==> src/rtl/cb_command_issuer_pkg.sv <==
// Shared constants, FSM state type and severity helpers for the circuit-breaker command issuer.
package cb_command_issuer_pkg;

  // Circuit-breaker modes driven to the order book.
  localparam logic [1:0] CB_NORMAL   = 2'b00;
  localparam logic [1:0] CB_THROTTLE = 2'b01;
  localparam logic [1:0] CB_WIDEN    = 2'b10;
  localparam logic [1:0] CB_PAUSE    = 2'b11;

  // ML classifier anomaly classes.
  localparam logic [1:0] ML_NORMAL          = 2'b00;
  localparam logic [1:0] ML_QUOTE_STUFFING  = 2'b01;
  localparam logic [1:0] ML_ORDER_IMBALANCE = 2'b10;
  localparam logic [1:0] ML_FLASH_CRASH     = 2'b11;

  typedef enum logic [1:0] {
    StIdle,
    StArming,
    StIssue,
    StHold
  } cb_state_e;

  // Each anomaly class commands the breaker mode of matching severity.
  function automatic logic [1:0] class_to_mode(input logic [1:0] cls);
    logic [1:0] mode;
    unique case (cls)
      ML_NORMAL:          mode = CB_NORMAL;
      ML_QUOTE_STUFFING:  mode = CB_THROTTLE;
      ML_ORDER_IMBALANCE: mode = CB_WIDEN;
      default:            mode = CB_PAUSE;
    endcase
    return mode;
  endfunction

  // Severity rises with the encoding: pause > widen > throttle > normal.
  function automatic logic sev_gt(input logic [1:0] a, input logic [1:0] b);
    return a > b;
  endfunction

endpackage

==> src/rtl/cb_command_issuer_if.sv <==
// Detection input, book feedback and breaker command bundle of the command issuer.
interface cb_command_issuer_if;
  logic       ml_valid;
  logic [1:0] ml_class;
  logic [7:0] ml_conf;
  logic       cb_active_fb;
  logic [1:0] cb_state_fb;
  logic [1:0] cb_mode;
  logic [7:0] cb_param;
  logic       cb_load;
  logic [7:0] issue_count;
  logic       busy;

  // Environment side: classifier plus order book.
  modport master (
    output ml_valid, ml_class, ml_conf, cb_active_fb, cb_state_fb,
    input  cb_mode, cb_param, cb_load, issue_count, busy
  );

  // Issuer side.
  modport slave (
    input  ml_valid, ml_class, ml_conf, cb_active_fb, cb_state_fb,
    output cb_mode, cb_param, cb_load, issue_count, busy
  );
endinterface

==> src/rtl/cb_streak_tracker.sv <==
// Candidate class, consecutive-detection streak and peak confidence of the current candidate.
// Outputs expose the candidate as updated by this cycle's detection; i_clear only zeroes the
// stored state so the detection that triggers an issue is consumed by it.
// CB_CLEAR_EN: NORMAL detections above the confidence floor build their own streak.
module cb_streak_tracker
  import cb_command_issuer_pkg::*;
#(
  parameter int unsigned CONF_MIN = 64
) (
  input  logic       clk,
  input  logic       rst,
  input  logic       i_valid,
  input  logic [1:0] i_class,
  input  logic [7:0] i_conf,
  input  logic       i_clear,
  output logic [1:0] o_class,
  output logic [3:0] o_streak,
  output logic [7:0] o_param
);

  localparam logic [7:0] ConfMin = 8'(CONF_MIN);

  logic [1:0] r_class;
  logic [3:0] r_streak;
  logic [7:0] r_param;
  logic       w_qual;

  // Streak update from this cycle's detection.
  always_comb begin
    o_class  = r_class;
    o_streak = r_streak;
    o_param  = r_param;
`ifdef CB_CLEAR_EN
    w_qual   = i_valid && (i_conf >= ConfMin);
`else
    w_qual   = i_valid && (i_conf >= ConfMin) && (i_class != ML_NORMAL);
`endif
    if (i_valid) begin
      if (!w_qual) begin
        o_streak = 4'd0;
      end else if ((i_class == r_class) && (r_streak != 4'd0)) begin
        o_streak = (r_streak == 4'd15) ? r_streak : r_streak + 4'd1;
        o_param  = (i_conf > r_param) ? i_conf : r_param;
      end else begin
        o_class  = i_class;
        o_streak = 4'd1;
        o_param  = i_conf;
      end
    end
  end

  // Candidate registers; cleared on reset and when the candidate is issued.
  always_ff @(posedge clk) begin
    if (rst || i_clear) begin
      r_class  <= ML_NORMAL;
      r_streak <= 4'd0;
      r_param  <= 8'd0;
    end else begin
      r_class  <= o_class;
      r_streak <= o_streak;
      r_param  <= o_param;
    end
  end

endmodule

==> src/rtl/cb_command_issuer.sv <==
// Circuit-breaker command issuer: filters ML detections, confirms streaks, ranks severity and
// enforces a cooldown before driving cb_mode/cb_param/cb_load to the order book.
// Optional macro CB_CLEAR_EN enables early release (mode NORMAL) from confirmed NORMAL streaks.
module cb_command_issuer
  import cb_command_issuer_pkg::*;
#(
  parameter int unsigned CONF_MIN  = 64,
  parameter int unsigned CONFIRM_N = 2,
  parameter int unsigned COOLDOWN  = 16
) (
  input logic               clk,
  input logic               rst,
  cb_command_issuer_if.slave bus
);

  localparam logic [3:0] ConfirmN = 4'(CONFIRM_N);
  localparam logic [7:0] Cooldown = 8'(COOLDOWN);

  cb_state_e  r_state;
  cb_state_e  w_state_next;
  logic [1:0] r_cb_mode;
  logic [7:0] r_cb_param;
  logic [7:0] r_issue_count;
  logic [7:0] r_cool;

  logic       w_valid;
  logic       w_clear;
  logic [1:0] w_cand_class;
  logic [3:0] w_streak;
  logic [7:0] w_cand_param;
  logic [1:0] w_cand_mode;
  logic       w_confirm;
  logic       w_fb_ok;
  logic       w_hold_ok;
  logic       w_permit_raise;
  logic       w_permit_clear;
  logic       w_permit;
  logic [1:0] w_issue_mode;
  logic [7:0] w_issue_param;

  // Detections arriving during the issue cycle are dropped.
  assign w_valid = bus.ml_valid && (r_state != StIssue);
  assign w_clear = (w_state_next == StIssue);

  cb_streak_tracker #(
    .CONF_MIN (CONF_MIN)
  ) u_streak (
    .clk      (clk),
    .rst      (rst),
    .i_valid  (w_valid),
    .i_class  (bus.ml_class),
    .i_conf   (bus.ml_conf),
    .i_clear  (w_clear),
    .o_class  (w_cand_class),
    .o_streak (w_streak),
    .o_param  (w_cand_param)
  );

  // Issue permission for the candidate as it stands after this cycle's detection.
  always_comb begin
    w_cand_mode    = class_to_mode(w_cand_class);
    w_confirm      = (w_streak != 4'd0) &&
                     ((w_cand_class == ML_FLASH_CRASH) || (w_streak >= ConfirmN));
    w_fb_ok        = !bus.cb_active_fb || sev_gt(w_cand_mode, bus.cb_state_fb);
    w_hold_ok      = (r_state != StHold) || sev_gt(w_cand_mode, r_cb_mode);
    w_permit_raise = w_confirm && (w_cand_mode != CB_NORMAL) && w_fb_ok && w_hold_ok;
`ifdef CB_CLEAR_EN
    w_permit_clear = (w_streak >= ConfirmN) && (w_cand_class == ML_NORMAL) &&
                     bus.cb_active_fb && (r_state != StHold);
`else
    w_permit_clear = 1'b0;
`endif
    w_permit       = w_permit_raise || w_permit_clear;
    w_issue_mode   = w_permit_raise ? w_cand_mode : CB_NORMAL;
    w_issue_param  = w_permit_raise ? w_cand_param : 8'd0;
  end

  // FSM state register.
  always_ff @(posedge clk) begin
    if (rst) r_state <= StIdle;
    else     r_state <= w_state_next;
  end

  // FSM next-state logic.
  always_comb begin
    w_state_next = r_state;
    unique case (r_state)
      StIdle: begin
        if (w_permit)                 w_state_next = StIssue;
        else if (w_streak != 4'd0)    w_state_next = StArming;
      end
      StArming: begin
        if (w_streak == 4'd0)         w_state_next = StIdle;
        else if (w_permit)            w_state_next = StIssue;
      end
      StIssue:                        w_state_next = StHold;
      StHold: begin
        if (w_permit)                 w_state_next = StIssue;
        else if (r_cool <= 8'd1)      w_state_next = (w_streak != 4'd0) ? StArming : StIdle;
      end
      default:                        w_state_next = StIdle;
    endcase
  end

  // Command, counter and cooldown registers; loaded on entry to the issue cycle.
  always_ff @(posedge clk) begin
    if (rst) begin
      r_cb_mode     <= CB_NORMAL;
      r_cb_param    <= 8'd0;
      r_issue_count <= 8'd0;
      r_cool        <= 8'd0;
    end else begin
      if (w_state_next == StIssue) begin
        r_cb_mode     <= w_issue_mode;
        r_cb_param    <= w_issue_param;
        r_issue_count <= (r_issue_count == 8'hff) ? r_issue_count : r_issue_count + 8'd1;
      end
      if (r_state == StIssue)     r_cool <= Cooldown;
      else if (r_state == StHold) r_cool <= r_cool - 8'd1;
    end
  end

  // FSM outputs.
  always_comb begin
    bus.cb_mode     = r_cb_mode;
    bus.cb_param    = r_cb_param;
    bus.cb_load     = (r_state == StIssue);
    bus.issue_count = r_issue_count;
    bus.busy        = (r_state != StIdle);
  end

endmodule

==> src/flat_wrapper.sv <==
// flat-port wrapper written by rule: the top's interface ports become plain ports
module cb_command_issuer_flat import cb_command_issuer_pkg::*;
#(
  parameter int unsigned CONF_MIN  = 64,
  parameter int unsigned CONFIRM_N = 2,
  parameter int unsigned COOLDOWN  = 16
)
  (clk, rst, bus_ml_valid, bus_ml_class, bus_ml_conf, bus_cb_active_fb, bus_cb_state_fb, bus_cb_mode, bus_cb_param, bus_cb_load, bus_issue_count, bus_busy);
  cb_command_issuer_if bus_i ();
  input logic clk;
  input logic rst;
  input wire logic [$bits(bus_i.ml_valid)-1:0] bus_ml_valid;
  input wire logic [$bits(bus_i.ml_class)-1:0] bus_ml_class;
  input wire logic [$bits(bus_i.ml_conf)-1:0] bus_ml_conf;
  input wire logic [$bits(bus_i.cb_active_fb)-1:0] bus_cb_active_fb;
  input wire logic [$bits(bus_i.cb_state_fb)-1:0] bus_cb_state_fb;
  output wire logic [$bits(bus_i.cb_mode)-1:0] bus_cb_mode;
  output wire logic [$bits(bus_i.cb_param)-1:0] bus_cb_param;
  output wire logic [$bits(bus_i.cb_load)-1:0] bus_cb_load;
  output wire logic [$bits(bus_i.issue_count)-1:0] bus_issue_count;
  output wire logic [$bits(bus_i.busy)-1:0] bus_busy;
  assign bus_i.ml_valid = bus_ml_valid;
  assign bus_i.ml_class = bus_ml_class;
  assign bus_i.ml_conf = bus_ml_conf;
  assign bus_i.cb_active_fb = bus_cb_active_fb;
  assign bus_i.cb_state_fb = bus_cb_state_fb;
  assign bus_cb_mode = bus_i.cb_mode;
  assign bus_cb_param = bus_i.cb_param;
  assign bus_cb_load = bus_i.cb_load;
  assign bus_issue_count = bus_i.issue_count;
  assign bus_busy = bus_i.busy;
  cb_command_issuer #(.CONF_MIN(CONF_MIN), .CONFIRM_N(CONFIRM_N), .COOLDOWN(COOLDOWN)) u_core (.clk(clk), .rst(rst), .bus(bus_i));
endmodule
==> config.mk <==
export PLATFORM = ihp-sg13g2
export DESIGN_NAME = cb_command_issuer_flat
export DESIGN_NICKNAME = d
export VERILOG_FILES = /design/src/rtl/cb_command_issuer_pkg.sv /design/src/rtl/cb_command_issuer_if.sv /design/src/rtl/cb_streak_tracker.sv /design/src/rtl/cb_command_issuer.sv /design/src/flat_wrapper.sv
export SDC_FILE = /design/constraint.sdc
export NUM_CORES = 1
export LEC_CHECK = 0
export BUFFER_PORTS_ARGS = -buffer_cell sg13g2_buf_2
export CAP_MARGIN = 20
export CORE_ASPECT_RATIO = 0.7
export CORE_MARGIN = 20
export CORE_UTILIZATION = 35
export CTS_CLUSTER_SIZE = 4
export DETAILED_ROUTE_END_ITERATION = 10
export PLACE_DENSITY = 0.61
export SYNTH_ARGS = -nofsm -noshare
export SYNTH_HDL_FRONTEND = slang
export SYNTH_HIERARCHICAL = 1
export SYNTH_SLANG_ARGS = --single-unit
export TNS_END_PERCENT = 50
==> constraint.sdc <==
create_clock -name clk -period 2.6 [get_ports clk]
set_clock_uncertainty 0.2 [all_clocks]
set_input_delay 0.39 -clock clk [delete_from_list [all_inputs] [get_ports clk]]
set_output_delay 0.39 -clock clk [all_outputs]
set_load 0.01 [all_outputs]
==> run metrics, run 1 <==
Synth cell types=33; initial antenna violation count=0; run status=completed; Sink Count=42; vias per cell=5.86; fraction of layout cells with a size suffix above 1=13.7%; Seq/Total Area, Yosys=42.6%; crit end category=register; post-synth top area share=42.6%; Worst EP required=2.45 ns; Post-DRT Antenna Nets=0; via count=2474; combinational share of power=10.5%; clk root buf=buf_8; hold crit path type=reg2reg; Hold Path Stages=2; min cycle time layout=2.36 ns; pre-CTS setup slack=0.0321 ns; max-fanout violation count=0; grt Metal3 use=10.1%; Rel. slew slack=87.5%; Die Y=138 µm; wire per inst=23.3 µm; post-route DRC violation count=0; Finished Layout Cells=422; Detailed Place HPWL=7.89 mm; RSZ-0062 raised after global routing=no; Synth area leader=dfrbpq_1; Synth Cell Area=4830 µm²; Switching Power=285 µW; CTS clk-pin slew, worst paths=0.03 ns; Reg2Reg Depth=16; die area=24900 µm²; Lkg Pwr=0.487 µW; Setup violations, final=0; DRT Pass-1 Iters=4; pin count of the biggest net entering global routing=9; IO Port Bufs=35; largest cells by area after synthesis=dfrbpq_1, nand3_1, mux2_1, o21ai_1, nor2_1; Routed WL=9.84 mm; # diodes=0; CTS tree=done; synthesis-to-layout area growth=18.6%; Starting Density=36.5%; power share of the sequential group=60.4%; max-cap violation count=0; Hold WS=0.106 ns; routability cong.=0.513; FF/Latch Area=2060 µm²; grt ovf=0; #FFs+latches synth=42; Multi-input gate area=2520 µm²; clock power share=29.1%; # hold bufs at CTS=0; Cell Rows=25; Slew @ Worst Pin=0.313 ns; syn avg cell area=15.0 µm²; placed cells=407; setup ws final=0.236 ns; Switching Fraction=18.9%; Critical Setup Path Class=in2reg; htree depth=3; Worst-Skew Late Latency=0.17 ns; internal power=1230 µW; cell count after synthesis=322; endpoints failing hold=0; clock buffer count from CTS=9; number of global-route vias before repair=2547; # nets final=434; pwr/cell area=264 nW/µm²; clock tree buffer depth=2; maximum vdd drop=3430 µV; Metal4 usage=0%; max frequency=0.423 GHz; total track usage=5.38%; Worst EP arrival=2.21 ns; Metal2 Use GR=11.5%; IO Pins=36; Core Region=13200 µm²; Worst setup SP type=input port; DR iter-0 viols=201; Final Core Density=43.2%; Synth Warn #=5; gr busiest metal=Metal2; Final Cycle Share=90.9%; global-route wire length before repair=15.5 mm; most frequent cells in the layout=dfrbpq_1, tiehi, buf_2, nand3_1, o21ai_1; Max FO, Critical Path=8; fillcell total=854; Die Wd=180 µm; Max Slew Vio Count=0; tap cells=0; Final TNS setup=0 ns
## repair_timing
action	4_1_cts	5_1_grt
setup buffers	0	0
endpoints found under the setup margin	0	3
resized for setup	0	3
## final cells by class
cell class                      count  share of cell area [%]
Sequential cell                    42                    35.9
Clock buffer                        9                    3.71
Timing Repair Buffer               60                    8.78
Inverter                           18                    1.71
Tie cell                           42                    5.32
Clock inverter                      6                   0.570
Multi-Input combinational cell    245                    44.0
## synth_stat cells
| cell type | count |
|---|---|
| a21o_1 | 2 |
| a21o_2 | 1 |
| a21oi_1 | 18 |
| a21oi_2 | 3 |
| a221oi_1 | 6 |
| a22oi_1 | 11 |
| and2_1 | 18 |
| and3_2 | 4 |
| and4_1 | 2 |
| buf_1 | 7 |
| buf_2 | 5 |
| buf_4 | 1 |
| buf_8 | 2 |
| dfrbpq_1 | 42 |
| inv_1 | 18 |
| mux2_1 | 14 |
| nand2_1 | 10 |
| nand2b_1 | 14 |
| nand3_1 | 33 |
| nand3b_1 | 3 |
| nand4_1 | 6 |
| nor2_1 | 23 |
| nor2b_1 | 13 |
| nor2b_2 | 1 |
| nor3_1 | 9 |
| nor4_1 | 11 |
| o21ai_1 | 28 |
| or2_1 | 3 |
| or3_1 | 3 |
| or4_1 | 1 |
| tiehi | 2 |
| xnor2_1 | 6 |
| xor2_1 | 2 |
## per-stage QoR
stage	instance area, µm²	power (µW)
finish	5730	1510
global route	5730	1570
CTS	5710	1530
detailed placement	5460	1080
global placement	5460	1080
floorplan	5120	1040
## critical path, cell delays in order
cell,delay (ns)
buf_2,0.05
nor2b_1,0.14
o21ai_1,0.11
or2_1,0.14
buf_1,0.11
mux2_2,0.21
or2_1,0.13
a22oi_1,0.13
a21o_1,0.12
nor2_1,0.05
nor2_1,0.17
buf_2,0.17
and3_2,0.16
a22oi_1,0.07
nand3_1,0.07
## registers in the layout, summed over array words and instances (netlist names)
| signal | cells |
|---|---|
| u_core/u_streak/r_class | 2 |
| u_core/bus.cb_param | 8 |
| u_core/u_streak/r_param | 8 |
| u_core/bus.cb_mode | 2 |
| u_core/u_streak/r_streak | 4 |
| u_core/bus.issue_count | 8 |
| u_core/r_state | 2 |
| u_core/r_cool | 8 |
## power groups by stage
stage                     combinational (µW)  sequential (µW)  clock, µW
after floorplan                          122              916          0
after global placement                   157              920          0
after detailed placement                 157              920          0
after CTS                                158              912        456
after global routing                     178              913        477
final                                    159              913        439
## logic make-up (layout without fill, tap and decap cells)
kind of cell	Yosys count	in the layout	share of synthesized area (%)
other	2	42	0.301
buffers and inverters	33	93	5.30
AO/OA/AOI/OAI	69	69	14.6
AND/OR/NAND/NOR	154	154	29.5
multiplexers	14	14	5.26
flip-flops	42	42	42.6
XOR/XNOR	8	8	2.40
## final timing paths
path / from / endpoint / slack (ns)
setup reg to reg: u_core/r_state[1]$_SDFF_PP0_ / u_core/u_streak/r_param[0]$_SDFF_PP0_ / 0.24
setup / recovery: bus_ml_valid / u_core/u_streak/r_param[0]$_SDFF_PP0_ / 0.24
hold reg to reg: u_core/bus.cb_param[4]$_SDFFE_PP0P_ / u_core/bus.cb_param[4]$_SDFFE_PP0P_ / 0.11
hold / removal: u_core/bus.cb_param[4]$_SDFFE_PP0P_ / u_core/bus.cb_param[4]$_SDFFE_PP0P_ / 0.11
## layer usage
layer | part of all wire, % | wire (µm)
Metal2 | 47 | 4620
Metal3 | 52 | 5070
Metal4 | 1.5 | 145
Metal5 | 0 | 0
Note: power is estimated with default switching activity, not from simulation.
==> inputs of run 2 (changes only) <==
- BUFFER_PORTS_ARGS: -buffer_cell sg13g2_buf_2 -> not set
- DONT_BUFFER_PORTS: not set -> 1
- PLACE_DENSITY: 0.61 -> 0.56
- clock period: 2.6 -> 2.97 ns (I/O delays scaled with it)
==> run metrics, run 2 (synthesis results as in run 1) <==
max frequency=0.376 GHz; internal power=1070 µW; Max Slew Vio Count=0; CTS clk-pin slew, worst paths=0.03 ns; Rel. slew slack=87.2%; htree depth=3; clock tree buffer depth=2; Worst EP arrival=2.52 ns; Switching Power=246 µW; crit end category=register; Tot Pwr=1310 µW; hold crit path type=reg2reg; slowest stage cell, crit path=dfrbpq_1; power share of the sequential group=60.9%; grt ovf=0; wire per inst=26.2 µm; clk root buf=buf_8; Starting Density=36.5%; # nets final=389; clock power share=29.7%; endpoints failing hold=0; Sink Count=42; IO Port Bufs=0; synthesis-to-layout area growth=10.1%; die area=24900 µm²; pwr/cell area=247 nW/µm²; Slew @ Worst Pin=0.321 ns; DRT Pass-1 Iters=4; pin count of the biggest net entering global routing=38; combinational share of power=9.4%; Final Cycle Share=89.5%; Hold Path Stages=2; DR iter-0 viols=186; fin area=5320 µm²; maximum vdd drop=1690 µV; CTS tree=done; run status=completed; Cell Rows=25; min cycle time layout=2.66 ns; Die Y=138 µm; Reg2Reg Depth=17; Worst-Skew Late Latency=0.18 ns; CP peak stage delay=0.26 ns; Setup violations, final=0; Worst EP required=2.83 ns; Lkg Pwr=0.514 µW; RSZ-0062 raised after global routing=no; total track usage=5.54%; Placement Cell Area=5070 µm²; # diodes=0; clock buffer count from CTS=9; Switching Fraction=18.7%; CP top delay family=simple AND/OR/NAND/NOR gates; Critical path buffers and inverters=2; max-cap violation count=0; vias per cell=6.26; Critical Setup Path Class=reg2reg; setup ws final=0.311 ns; fraction of layout cells with a size suffix above 1=5.04%; post-route DRC violation count=0; initial antenna violation count=0; tap cells=0; worst path cell trace=inv_1 -> nor2_1 -> nor2b_1 -> o21ai_1 -> or2_1 -> nor2_2 -> o21ai_1 -> o21ai_1 -> or3_1 -> a22oi_1 -> a21o_1 -> nor2_1 -> nor2_1 -> buf_1 -> and3_2 -> a22oi_1 -> nand3_1; Die Wd=180 µm; post-CTS resize count=0; Max FO, Critical Path=8; Post-DRT Antenna Nets=0; most frequent cells in the layout=dfrbpq_1, tiehi, nand3_1, o21ai_1, inv_1; post-CTS setup repair buffer count=0; routability cong.=0.513; Routed WL=9.89 mm; Final TNS setup=0 ns; via count=2360; # hold bufs at CTS=0; pre-CTS setup slack=0.223 ns; global-route wire length before repair=15.7 mm; IO Pins=36; max-fanout violation count=0; Crit. path cell count=17; Detailed Place HPWL=7.72 mm; number of global-route vias before repair=2487; Core Region=13200 µm²; Worst setup SP type=register
## run 2: layer usage
metal	up-vias	wire length, µm	GRT usage, %
Metal5	-	7	0
Metal4	4	127	0.0362
Metal3	33	5240	10.6
Metal2	1073	4510	11.6
Metal1	1250	-	-
## run 2: final timing paths
path,from,end,slack (ns)
max,u_core/r_state[1]$_SDFF_PP0_,u_core/u_streak/r_param[0]$_SDFF_PP0_,0.31
min reg2reg,u_core/r_cool[3]$_SDFFE_PP0P_,u_core/r_cool[3]$_SDFFE_PP0P_,0.11
min,u_core/r_cool[3]$_SDFFE_PP0P_,u_core/r_cool[3]$_SDFFE_PP0P_,0.11
max reg2reg,u_core/r_state[1]$_SDFF_PP0_,u_core/u_streak/r_param[0]$_SDFF_PP0_,0.31
## run 2: cell type report
type,count,area (µm²)
timing repair buffer,15,109
clock inverter,6,32.7
multi-input combinational,245,2510
inverter,18,98.0
tie,42,305
fill,843,7930
sequential,42,2060
clock buffer,9,212
## run 2: worst min-delay path: cells and delay by family (launching register included)
family,cells,cell delay (ns)
simple gates,1,0.04
flops,1,0.19
compound gates,1,0.06
## run 2: metrics by stage
step                std cells  hold WS (ns)  utilization (%)
finish                    377         0.112             40.2
global route              377         0.155             40.2
CTS                       377         0.117             40.1
detailed placement        362         0.108             38.3
global placement          362         0.107             38.3
floorplan                 362        0.0881                -
## run 2: power by group through the flow
stage / clock network [µW] / logic, µW / registers (µW)
after global routing: 421 / 135 / 800
after global placement: 0 / 120 / 807
final: 390 / 123 / 799
after CTS: 401 / 121 / 799
after floorplan: 0 / 106 / 802
after detailed placement: 0 / 120 / 806
==> inputs of run 3 (changes only) <==
- REMOVE_ABC_BUFFERS: not set -> 1
==> run metrics, run 3 (synthesis results as in run 1) <==
run status=completed; Worst EP arrival=2.47 ns; Sink Count=42; Worst-Skew Late Latency=0.18 ns; routability cong.=0.507; Metal2 Use GR=11.1%; Rel. slew slack=79.7%; Core Region=13200 µm²; Final Cycle Share=88.2%; Die Y=138 µm; flop2flop setup slack=0.35 ns; global-route wire length before repair=14.7 mm; Worst EP required=2.82 ns; clock tree buffer depth=2; Max Slew Vio Count=0; # nets final=388; Crit Reg-Reg Startpoint=u_core/r_state[1]$_SDFF_PP0_; Worst setup SP type=register; Final TNS setup=0 ns; Post-DRT Antenna Nets=0; # hold bufs at CTS=0; post-route DRC violation count=0; IO Pins=36; clk root buf=buf_8; IO Port Bufs=0; Routed WL=9.38 mm; Min-Delay Startpoint=u_core/r_cool[3]$_SDFFE_PP0P_; hold crit path type=reg2reg; Die Wd=180 µm; pin count of the biggest net entering global routing=38; # diodes=0; Critical Setup Path Class=reg2reg; via count=2323; max-fanout violation count=0; gr busiest metal=Metal2; tap cells=0; Starting Density=36.5%; min cycle time layout=2.62 ns; Lkg Pwr=0.509 µW; Max FO, Critical Path=8; Worst Hold End=u_core/r_cool[3]$_SDFFE_PP0P_; crit end category=register; RSZ-0062 raised after global routing=no; max frequency=0.382 GHz; Hold Path Stages=2; CTS clk-pin slew, worst paths=0.03 ns; CTS tree=done; Cell Rows=25; Detailed Place HPWL=7.09 mm; htree depth=3; vias per cell=6.18; initial antenna violation count=0; Reg2Reg Depth=17; DRT Pass-1 Iters=4; grt ovf=0; max-cap violation count=0; total track usage=5.08%; DR iter-0 viols=109; Metal4 usage=0%; maximum vdd drop=2030 µV; fraction of layout cells with a size suffix above 1=5.32%; Final Core Density=40.1%; Setup violations, final=0; die area=24900 µm²; post-CTS setup repair buffer count=0; synthesis-to-layout area growth=10.1%; grt Metal3 use=9.37%; Tot Pwr=1310 µW; R2R Path End=u_core/u_streak/r_param[1]$_SDFF_PP0_; wire per inst=24.9 µm; clock buffer count from CTS=9; most frequent cells in the layout=dfrbpq_1, tiehi, nand3_1, o21ai_1, inv_1; pwr/cell area=246 nW/µm²; number of global-route vias before repair=2335; endpoints failing hold=0; Slew @ Worst Pin=0.510 ns
==> run 3: cell types whose count changed in the layout (fill, tap and decap cells not counted), sizes merged <==
cell  before  now
buf       24   23
==> run 3: final cells by class <==
type	instances	area (µm²)
fillers	854	7930
flip-flops and latches	42	2060
inverters	18	98.0
tie cells	42	305
clock inverters	6	32.7
repair buffers	14	102
clock buffers	9	212
multi-input cells	245	2510
==> run 3: what timing repair did <==
item | CTS | global route
endpoints found under the hold margin | 0 | 0
gates resized for setup | 0 | 2
setup endpoints to repair | 0 | 7
==> run 3: critical path, stage by stage, from the launching register on <==
cell	delay, ns
dfrbpq_1	0.17
inv_1	0.07
nor2_1	0.07
nor2b_1	0.16
o21ai_1	0.13
or2_1	0.18
nor2_2	0.14
nand3_1	0.11
a22oi_1	0.14
or3_1	0.13
a22oi_1	0.09
a21o_1	0.20
nor2_1	0.11
nor2_2	0.10
buf_1	0.15
and3_2	0.14
a22oi_1	0.09
nand3_1	0.09
==> run 3: metrics by stage <==
stage / hold slack (ns) / std cells / area (µm²) / setup WS [ns]
6_report: 0.114 / 376 / 5320 / 0.351
3_3_place_gp: 0.103 / 361 / 5060 / 0.173
2_1_floorplan: 0.0814 / 347 / 4960 / 0.290
3_5_place_dp: 0.107 / 361 / 5060 / 0.0914
5_1_grt: 0.139 / 376 / 5320 / 0.0257
4_1_cts: 0.116 / 376 / 5310 / 0.227
==> run 3: worst max path at each step <==
stage	start	end	slack (ns)	cells past startpoint
floorplan	u_core/r_state[1]$_SDFF_PP0_	u_core/u_streak/r_param[0]$_SDFF_PP0_	0.29	16
global placement	bus_ml_valid	u_core/u_streak/r_param[3]$_SDFF_PP0_	0.17	15
detailed placement	bus_ml_valid	u_core/u_streak/r_param[1]$_SDFF_PP0_	0.09	15
CTS	u_core/r_state[1]$_SDFF_PP0_	u_core/u_streak/r_param[1]$_SDFF_PP0_	0.23	17
global route	u_core/r_state[1]$_SDFF_PP0_	u_core/u_streak/r_param[1]$_SDFF_PP0_	0.03	17
finish	u_core/r_state[1]$_SDFF_PP0_	u_core/u_streak/r_param[1]$_SDFF_PP0_	0.35	17
==> run 3: layer usage <==
metal,vias up,share of wire (%),wire (µm)
Metal5,-,0,0
Metal4,0,0.65,61
Metal3,24,51,4740
Metal2,1062,49,4580
Metal1,1237,-,-
==> run 3: power breakdown <==
| part | internal, µW | switching, µW | total (µW) |
|---|---|---|---|
| clock | 229 | 161 | 390 |
| sequential | 787 | 11.5 | 799 |
| combinational | 49.4 | 68.1 | 118 |
| total | 1070 | 241 | 1310 |
